**src/rtl/fp_round_pack_32.sv**
```systemverilog
// fp_round_pack_32: RNE rounding and IEEE-754 single packing, 2-stage valid/ready pipe.
// Build option FP_RP_FLAGS_EN adds the registered out_flags {ovf, unf, inexact, zero}.
module fp_round_pack_32 #(
   parameter int EXP_W = 8,
   parameter int MAN_W = 23
) (
   input  logic                 clk,
   input  logic                 rst,
   input  logic                 in_valid,
   output logic                 in_ready,
   input  logic                 in_sign,
   input  logic [MAN_W-1:0]     in_norm_m,
   input  logic [EXP_W:0]       in_norm_e,
   input  logic                 in_zero_sum,
   input  logic                 in_neg_e,
   input  logic                 in_fg,
   input  logic                 in_r,
   input  logic                 in_s,
   output logic                 out_valid,
   input  logic                 out_ready,
   output logic [EXP_W+MAN_W:0] out_result
`ifdef FP_RP_FLAGS_EN
   ,
   output logic [3:0]           out_flags
`endif
);

   localparam logic [EXP_W:0] E_MAX = {1'b0, {EXP_W{1'b1}}};

   logic               s1_valid;
   logic               s1_sign;
   logic               s1_zero;
   logic               s1_neg;
   logic [MAN_W-1:0]   s1_m;
   logic [EXP_W:0]     s1_e;
   logic               s2_free;
   logic               s1_load;
   logic               inc;
   logic [MAN_W:0]     m_rnd;
   logic [EXP_W:0]     e_rnd;
   logic [EXP_W+MAN_W:0] res;

   assign s2_free  = ~out_valid | out_ready;
   assign in_ready = ~s1_valid | s2_free;
   assign s1_load  = in_valid & in_ready;

   // Round half to even: a bare guard bit only rounds up when the LSB is odd.
   assign inc   = in_fg & (in_r | in_s | in_norm_m[0]);
   assign m_rnd = {1'b0, in_norm_m} + {{MAN_W{1'b0}}, inc};
   assign e_rnd = {1'b0, in_norm_e[EXP_W-1:0]} + {{EXP_W{1'b0}}, m_rnd[MAN_W]};

   always_ff @(posedge clk) begin
      if (rst) begin
         s1_valid <= 1'b0;
         s1_sign  <= 1'b0;
         s1_zero  <= 1'b0;
         s1_neg   <= 1'b0;
         s1_m     <= '0;
         s1_e     <= '0;
      end else begin
         if (s1_load) begin
            s1_valid <= 1'b1;
            s1_sign  <= in_sign;
            s1_zero  <= in_zero_sum;
            // a set exponent MSB also means the exponent went negative
            s1_neg   <= in_neg_e | in_norm_e[EXP_W];
            s1_m     <= m_rnd[MAN_W-1:0];
            s1_e     <= e_rnd;
         end else if (s2_free) begin
            s1_valid <= 1'b0;
         end
      end
   end

   always_comb begin
      res = {s1_sign, s1_e[EXP_W-1:0], s1_m};
      if (s1_zero || s1_neg || s1_e == '0) begin
         res = {s1_sign, {(EXP_W+MAN_W){1'b0}}};
      end else if (s1_e >= E_MAX) begin
         res = {s1_sign, {EXP_W{1'b1}}, {MAN_W{1'b0}}};
      end
   end

   always_ff @(posedge clk) begin
      if (rst) begin
         out_valid  <= 1'b0;
         out_result <= '0;
      end else begin
         if (s1_valid && s2_free) begin
            out_valid  <= 1'b1;
            out_result <= res;
         end else if (out_ready) begin
            out_valid  <= 1'b0;
         end
      end
   end

`ifdef FP_RP_FLAGS_EN
   logic       s1_inx;
   logic [3:0] flg;

   always_ff @(posedge clk) begin
      if (rst) begin
         s1_inx <= 1'b0;
      end else if (s1_load) begin
         s1_inx <= in_fg | in_r | in_s;
      end
   end

   always_comb begin
      flg = {2'b00, s1_inx, 1'b0};
      if (s1_zero) begin
         flg = 4'b0001;
      end else if (s1_neg || s1_e == '0) begin
         flg = {2'b01, s1_inx, 1'b1};
      end else if (s1_e >= E_MAX) begin
         flg = 4'b1010;
      end
   end

   always_ff @(posedge clk) begin
      if (rst) begin
         out_flags <= 4'b0000;
      end else if (s1_valid && s2_free) begin
         out_flags <= flg;
      end
   end
`endif

endmodule

```
**config.mk**
```make
export PLATFORM = ihp-sg13g2
export DESIGN_NAME = fp_round_pack_32
export DESIGN_NICKNAME = d
export VERILOG_FILES = /design/src/rtl/fp_round_pack_32.sv
export SDC_FILE = /design/constraint.sdc
export NUM_CORES = 1
export LEC_CHECK = 0
export BUFFER_PORTS_ARGS = -buffer_cell sg13g2_buf_4
export CORE_MARGIN = 30
export CORE_UTILIZATION = 40
export CTS_CLUSTER_DIAMETER = 100
export DETAILED_ROUTE_END_ITERATION = 12
export PLACE_DENSITY = 0.73
export REMOVE_ABC_BUFFERS = 1
export SETUP_SLACK_MARGIN = 0.15
export SLEW_MARGIN = 0
export SYNTH_ARGS = -nofsm -noshare
export SYNTH_HDL_FRONTEND = slang
export SYNTH_SLANG_ARGS = --single-unit
```
**constraint.sdc**
```tcl
create_clock -name clk -period 1.1 [get_ports clk]
set_input_delay 0.055 -clock clk [delete_from_list [all_inputs] [get_ports clk]]
set_output_delay 0.055 -clock clk [all_outputs]
set_load 0.02 [all_outputs]
```
==> flow_summary.ini, run 1 <==
[status]
outcome = complete, but fails checks
violations = max-fanout violations

[clock_tree]
root_buffer = buf_4
cts_tree = done
cts_sinks = 69
clock_latency_ps = 320
clkTransAtPathRegs_ps = 30
cts.path.max_buffers = 2
numCtsBuffers = 17
cts-htree-levels = 4

[placed_design]
placed_cell_area_mm2 = 0.00818
place_hpwl_um = 11400
finalWeightedCongestion = 0.552
post-place-cells = 555
dp_slack_ps = -89.2
port_buffers = 75

[layout]
n_fill_cell = 706
multi_input_area_mm2 = 0.00264
instances_no_fill = 623
final_cell_area_mm2 = 0.00972
finalNetCount = 656
area_growth_pct = 58.3
antenna_cells = 0
drive_gt1_frac = 0.271
regArea_mm2 = 0.00339

[power_and_ir_drop]
sequentialPowerShare = 0.587
p_comb_frac = 0.112
irDropWorstVdd_uv = 14900
sw_frac_of_total = 0.176
pwr-share-clk = 0.301
p_sw_mw = 1.07
powerDensity_mw_per_mm2 = 628
p_leak_nw = 414
p_int_mw = 5.03

[detailed_routing]
drt-initial-drc-count = 166
wl_per_cell_um = 24.7
drcViolationCount = 0
routed_wl_um = 15400
num_vias = 3324
ant_nets = 0
vias_per_cell = 5.34
dr.pass1.iters = 4

[die]
ios = 76
n_tap_cell = 0
dieHeight_um = 184
die_w_um = 184
core_mm2 = 0.0149
rows = 32
start_util = 0.411
die_area_mm2 = 0.0338

[worst_setup_path]
path_max_fanout = 6
setup.worst_path.class = flip-flop to flip-flop
setup.worst_path.start_class = flip-flop
end_kind = flip-flop
required_ps = 1300
cp.arrival_ps = 1270

[run]
maxCapViolations = 0

[timing]
clock.fmax_mhz = 929
worst_pin_slew_ps = 247
skew_ps = 4.24
fin_tns_setup_ps = 0
fanout_violations = 1
final_hold_viol_count = 0
setup_violations = 0
min_period_over_period = 0.979
max_slew_margin = 0.902
grt_setup_unrepaired = yes
setup_ws_ps = 23.5
slew_viol_final = 0
fin_crit_ps = 1080

[global_route]
grt_use_metal2 = 0.145
metal3_usage = 0.102
grt_pass1_vias = 3501
antenna_found_initial = 0
grt_use_total = 0.0607
grtUsagemetal4 = 0.000658
grt_max_degree = 17
top_usage_layer = Metal2
grt_pass1_wl_um = 23400
grt_overflow = 0

[yosys]
synthCells = 365
syn_area_per_cell_um2 = 16.8
seq_area_frac_synth = 0.551
netlist_area_mm2 = 0.00614
synth-seq-cells = 69
ys_types = 27
yosys_warnings = 1

[hold_path]
hp-class = input port to flip-flop
==> worst max-delay path: stages (launching register included) <==
cell and delay, ps:
dfrbpq_1 220, nor2_1 70, and3_1 110, nor4_2 190
buf_8 150, buf_8 90, a22oi_1 50, nor2_1 60
==> per-stage QoR <==
step / hold slack, ps / utilization / power [mW]
after floorplan: 108 / - / 3.79
after global placement: 223 / 0.548 / 4.07
after detailed placement: 224 / 0.548 / 4.09
after CTS: 2.33 / 0.636 / 6.07
after global routing: 4.90 / 0.651 / 6.31
final: 28.6 / 0.651 / 6.11
==> Yosys cell counts (all sizes together) <==
master	n	area, µm²
dfrbpq	69	3380
nor2	48	348
a21oi	36	327
nand2	30	218
o21ai	30	272
buf	24	187
a22oi	23	250
nor3	20	189
xnor2	17	247
xor2	11	160
inv	10	54.4
nand4	10	109
nand3	9	81.6
and2	8	72.6
nor4	7	87.1
and4	5	78.0
nand2b	2	18.1
nor2b	2	18.1
and3	1	12.7
nand3b	1	12.7
or2	1	9.07
tiehi	1	7.26
==> cells in the final DEF (no fill, tap or decap), types with 2 or more instances in the layout <==
| cell type | n |
|---|---|
| a21oi_1 | 33 |
| a21oi_2 | 3 |
| a22oi_1 | 23 |
| and2_1 | 7 |
| and4_1 | 2 |
| and4_2 | 3 |
| buf_1 | 55 |
| buf_16 | 9 |
| buf_2 | 10 |
| buf_4 | 80 |
| buf_8 | 29 |
| dfrbpq_1 | 61 |
| dfrbpq_2 | 8 |
| dlygate4sd3_1 | 20 |
| inv_1 | 21 |
| nand2_1 | 24 |
| nand2_2 | 6 |
| nand2b_1 | 2 |
| nand3_1 | 9 |
| nand4_1 | 10 |
| nor2_1 | 36 |
| nor2_2 | 12 |
| nor3_1 | 15 |
| nor3_2 | 5 |
| nor4_1 | 5 |
| nor4_2 | 2 |
| o21ai_1 | 30 |
| tiehi | 69 |
| xnor2_1 | 17 |
| xor2_1 | 11 |
==> power groups by stage <==
| stage | combinational [mW] | clock, mW | sequential [mW] |
|---|---|---|---|
| floorplan | 0.187 | 0 | 3.61 |
| global placement | 0.467 | 0 | 3.60 |
| detailed placement | 0.479 | 0 | 3.61 |
| CTS | 0.626 | 1.86 | 3.58 |
| global route | 0.737 | 1.98 | 3.59 |
| finish | 0.681 | 1.84 | 3.59 |
==> kinds of logic after synthesis <==
| logic type | share of synthesized area |
|---|---|
| buf+inv | 0.0393 |
| compound gates | 0.138 |
| flops | 0.551 |
| other cells | 0.00118 |
| simple gates | 0.204 |
| xor+xnor | 0.0662 |
==> state kept, by name (all words and copies together) (netlist names) <==
name,flops
s1_valid,1
s1_neg,1
out_result,32
s1_zero,1
s1_m,23
s1_e,9
s1_sign,1
out_valid,1
==> per-layer routing <==
| layer | wire, µm | part of all wire | up-vias |
|---|---|---|---|
| Metal1 | - | - | 1773 |
| Metal2 | 8200 | 0.53 | 1490 |
| Metal3 | 6840 | 0.45 | 61 |
| Metal4 | 324 | 0.021 | 0 |
| Metal5 | 0 | 0 | - |
==> final cells by class <==
class,count,area share
flip-flops and latches,69,0.349
clock buffers,17,0.0403
multi-input cells,261,0.271
repair buffers,186,0.276
inverters,10,0.00560
tie cells,69,0.0515
clock inverters,11,0.00616
==> what timing repair did <==
item / CTS / global route
hold buffers: 20 / 0
endpoints found under the hold margin: 22 / 0
endpoints found under the setup margin: 58 / 67
setup buffers: 16 / 4
gates resized for setup: 53 / 33
pin swaps: 22 / 23
==> path summary, 6_finish.rpt <==
kind | from | to | slack (ps) | depth (start not counted)
min reg2reg | out_result[28] | out_result[28] | 300 | 2
max | s1_e[2] | out_result[10] | 20 | 7
max reg2reg | s1_e[2] | out_result[10] | 20 | 7
min | in_norm_m[15] | s1_m[15] | 30 | 4
Power figures use the tool's default switching activity.
==> run 2: changes to the inputs <==
--- a/config.mk
+++ b/config.mk
@@ -7,10 +7,10 @@
 export LEC_CHECK = 0
 export BUFFER_PORTS_ARGS = -buffer_cell sg13g2_buf_4
 export CORE_MARGIN = 30
-export CORE_UTILIZATION = 40
+export CORE_UTILIZATION = 25
 export CTS_CLUSTER_DIAMETER = 100
 export DETAILED_ROUTE_END_ITERATION = 12
-export PLACE_DENSITY = 0.73
+export PLACE_DENSITY = 0.54
 export REMOVE_ABC_BUFFERS = 1
 export SETUP_SLACK_MARGIN = 0.15
 export SLEW_MARGIN = 0
==> flow_summary.ini, run 2 (same netlist as run 1, synthesis figures left out) <==
[layout]
largestRegisters = out_result (32), s1_m (23), s1_e (9)
n_fill_cell = 1495
top_register = out_result
finalNetCount = 647
final_common_cell = buf_4
drive_gt1_frac = 0.275
largest_reg_flops = 32
final_core_util = 0.411
instances_no_fill = 614
area_growth_pct = 62.0
antenna_cells = 0
layout_common_cells = buf_4 (79), tiehi (69), dfrbpq_1 (61)

[placed_design]
finalWeightedCongestion = 0.519
post-place-cells = 552
place_hpwl_um = 12100
port_buffers = 75

[global_route]
grt_pass1_vias = 3371
grt_pass1_wl_um = 23300
grt_overflow = 0
antenna_found_initial = 0
grt_max_degree = 17
grt_use_total = 0.0441

[detailed_routing]
wl_metal2_um = 8360
vias_per_cell = 5.19
num_vias = 3186
ant_nets = 0
metal4_length_um = 139
routed_wl_um = 15300
drcViolationCount = 0
drt-initial-drc-count = 118
dr.pass1.iters = 4
wl_per_cell_um = 24.9
wl_metal3_um = 6780

[timing]
fanout_violations = 1
skew_ps = 4.35
slew_viol_final = 0
grt_setup_unrepaired = yes
clock.fmax_mhz = 969
min_period_over_period = 0.938
setup_violations = 0
final_hold_viol_count = 0
fin_tns_setup_ps = 0
max_slew_margin = 0.924
fin_crit_ps = 1030
worst_pin_slew_ps = 190

[status]
outcome = complete, but fails checks
violations = max-fanout violations

[worst_setup_path]
setup.worst_path.class = flip-flop to flip-flop
cp.arrival_ps = 1210
required_ps = 1280
path_max_fanout = 8
end_kind = flip-flop
setup.worst_path.start_class = flip-flop

[clock_tree]
cts-htree-levels = 4
clock_latency_ps = 290
clkTransAtPathRegs_ps = 30
cts_tree = done
cts.path.max_buffers = 2
numCtsBuffers = 17
cts_sinks = 69
root_buffer = buf_8

[power_and_ir_drop]
irDropWorstVdd_uv = 56000
p_leak_nw = 969
powerDensity_mw_per_mm2 = 738

[die]
n_tap_cell = 0
core_mm2 = 0.0242
dieHeight_um = 217
ios = 76
die_area_mm2 = 0.0470
die_w_um = 217
start_util = 0.254
rows = 41

[run]
maxCapViolations = 0

[hold_path]
hp-class = input port to flip-flop
## run 2: cell types whose count changed in the layout (fill, tap and decap cells not counted), moves of 2 or more
cell           before  now
buf_16              9   25
buf_8              29   13
dlygate4sd3_1      20   14
a21oi_1            33   30
a21oi_2             3    6
buf_1              55   53
nor3_1             15   13
nor3_2              5    7
## run 2: final cells by class
cell class | instances | area, µm² | area share
repair buffers | 177 | 2540 | 0.256
flip-flops and latches | 69 | 3390 | 0.341
tie cells | 69 | 501 | 0.0503
clock buffers | 17 | 749 | 0.0753
multi-input cells | 261 | 2650 | 0.266
clock inverters | 11 | 59.9 | 0.00602
inverters | 10 | 54.4 | 0.00547
## run 2: metal layers
metal   part of all wire  global-route usage
Metal5                 0                   0
Metal2              0.55               0.105
Metal3              0.44              0.0745
Metal4            0.0091                   0
## run 2: critical path, cell delays in order (launching register included)
cell and delay, ps:
dfrbpq_2 190, nand3b_1 50, buf_4 100, and2_2 130, buf_16 100, buf_16 70, nand2_2 30, o21ai_1 110
and2_1 120
## run 2: repair_timing
item | CTS | global route
hold buffers | 13 | 1
endpoints found under the setup margin | 61 | 66
endpoints found under the hold margin | 16 | 1
setup buffers | 7 | 13
pin swaps | 15 | 23
gates resized for setup | 22 | 60
## run 2: per-stage QoR
step | power (mW) | instance area [µm²] | hold WS, ps | worst slack [ps]
after floorplan | 3.79 | 6440 | 108 | -300
after global placement | 4.09 | 8170 | 232 | -67.2
after detailed placement | 4.09 | 8170 | 231 | -98.4
after CTS | 7.31 | 9390 | 0.954 | 54.5
after global routing | 7.59 | 9950 | 8.10 | 10.6
final | 7.34 | 9950 | 16.9 | 68.2
## run 2: path summary, 6_finish.rpt
kind	slack, ps	start	endpoint	cells after the start
worst min register to register	300	out_result[28]	out_result[28]	2
worst min-delay path	20	in_neg_e	s1_neg	3
worst max-delay path	70	s1_valid	s1_e[8]	8
worst max register to register	70	s1_valid	s1_e[8]	8
## run 2: power by group
group | total, mW | internal, mW | switching [mW]
combinational | 0.645 | 0.355 | 0.290
sequential | 3.59 | 3.54 | 0.0483
clock | 3.11 | 2.20 | 0.903
total | 7.34 | 6.10 | 1.24
==> run 3: changes to the inputs <==
--- a/config.mk
+++ b/config.mk
@@ -10,7 +10,6 @@
 export CORE_UTILIZATION = 25
 export CTS_CLUSTER_DIAMETER = 100
 export DETAILED_ROUTE_END_ITERATION = 12
-export PLACE_DENSITY = 0.54
 export REMOVE_ABC_BUFFERS = 1
 export SETUP_SLACK_MARGIN = 0.15
 export SLEW_MARGIN = 0
==> flow_summary.ini, run 3 (same netlist as run 1, synthesis figures left out) <==
[status]
outcome = complete, but fails checks
violations = max-fanout violations

[power_and_ir_drop]
irDropWorstVdd_uv = 33800
sequentialPowerShare = 0.489
p_leak_nw = 979
sw_frac_of_total = 0.168
pwr-share-clk = 0.422
p_comb_frac = 0.089
powerDensity_mw_per_mm2 = 738
p_sw_mw = 1.23
finalPower_mw = 7.34
p_int_mw = 6.10

[clock_tree]
cts_sinks = 69
cts_tree = done
clock_latency_ps = 290
clkTransAtPathRegs_ps = 30
cts.path.max_buffers = 2
root_buffer = buf_8
cts-htree-levels = 4
numCtsBuffers = 17

[die]
dieHeight_um = 217
ios = 76
core_mm2 = 0.0242
rows = 41
start_util = 0.254
n_tap_cell = 0
die_area_mm2 = 0.0470
die_w_um = 217

[global_route]
grt_use_total = 0.0433
grt_pass1_vias = 3312
grt_overflow = 0
grt_max_degree = 17
grt_pass1_wl_um = 22800
antenna_found_initial = 0

[layout]
regArea_mm2 = 0.00339
final_cell_area_mm2 = 0.00994
n_fill_cell = 1464
area_growth_pct = 61.9
multi_input_area_mm2 = 0.00264
final_common_cell = buf_4
layout_common_cells = buf_4 (77), tiehi (69), dfrbpq_1 (63)
antenna_cells = 0
top_register = out_result
finalNetCount = 635
largest_reg_flops = 32
largestRegisters = out_result (32), s1_m (23), s1_e (9)
drive_gt1_frac = 0.271

[timing]
worst_pin_slew_ps = 197
fin_crit_ps = 1050
fanout_violations = 1
max_slew_margin = 0.921
fin_tns_setup_ps = 0
skew_ps = 3.92
setup_ws_ps = 51.1
final_hold_viol_count = 0
clock.fmax_mhz = 953
setup_violations = 0
slew_viol_final = 0
grt_setup_unrepaired = yes
min_period_over_period = 0.954
holdWs_ps = 28.9

[worst_setup_path]
required_ps = 1270
setup.worst_path.start_class = flip-flop
slowest_delay_ps = 200
cp.depth = 7
crit_slowest_cell = dfrbpq_2
path_cells = nor4_1, and3_1, nor4_2, buf_8, buf_16, a22oi_1, nor2_1
setup.worst_path.class = flip-flop to flip-flop
rr_startpoint = s1_e[0]
critPathTopFamily = simple AND/OR/NAND/NOR gates
rr_endpoint = out_result[8]
ff2ff_setup_slack_ps = 50
end_kind = flip-flop
cp.arrival_ps = 1220
rr_worst_depth = 7
critPathBufInv = 2
path_max_fanout = 8

[hold_path]
hold_start = in_norm_e[6]
hold_path_depth = 3
hp-class = input port to flip-flop
hold_end = s1_e[6]

[detailed_routing]
drt-initial-drc-count = 102
vias_per_cell = 5.14
routed_wl_um = 15200
ant_nets = 0
drcViolationCount = 0
num_vias = 3093
dr.pass1.iters = 4
wl_per_cell_um = 25.2
wl_metal3_um = 6910
wl_metal2_um = 8090
metal4_length_um = 144

[placed_design]
dp_slack_ps = -76.3
place_hpwl_um = 11900
port_buffers = 75
placed_cell_area_mm2 = 0.00812
finalWeightedCongestion = 0.529

[run]
maxCapViolations = 0
[run 3: power groups by stage]
stage	Combinational (mW)	Sequential [mW]	Clock [mW]
final	0.654	3.59	3.09
after global routing	0.710	3.60	3.26
after CTS	0.534	3.59	3.17
after detailed placement	0.476	3.61	0
after global placement	0.465	3.60	0
after floorplan	0.187	3.61	0
[run 3: worst reg2reg max path, stage by stage (launching register included)]
cell      delay, ps
dfrbpq_2        200
nor4_1          160
and3_1          180
nor4_2           70
buf_8            90
buf_16           80
a22oi_1          90
nor2_1           50
[run 3: area by class of cell]
class,count,share of cell area
timing repair buffer,165,0.256
clock buffer,17,0.0754
inverter,10,0.00548
tie,69,0.0504
multi-input combinational,261,0.266
clock inverter,11,0.00602
sequential,69,0.341
[run 3: what timing repair did]
item / CTS / global route
setup buffers: 0 / 11
setup endpoints to repair: 50 / 62
pin swaps: 19 / 29
resized for setup: 22 / 62
hold endpoints to repair: 17 / 1
hold buffers: 16 / 1
[run 3: routing by layer]
metal / vias up / track usage / share of wire
Metal5: - / 0 / 0
Metal4: 0 / 0 / 0.0095
Metal3: 34 / 0.0743 / 0.46
Metal2: 1330 / 0.102 / 0.53
Metal1: 1729 / - / -
[run 3: stage by stage]
step	utilization	std cells
after floorplan	-	409
after global placement	0.336	546
after detailed placement	0.336	546
after CTS	0.384	590
after global routing	0.411	602
final	0.411	602
[run 3: worst max-delay path by stage]
stage                          to          from
CTS                 out_result[0]     out_valid
detailed placement       s1_m[11]  in_norm_m[2]
floorplan                 s1_e[8]     out_valid
global route        out_result[4]     out_valid
finish              out_result[8]       s1_e[0]
global placement          s1_e[7]  in_norm_m[7]
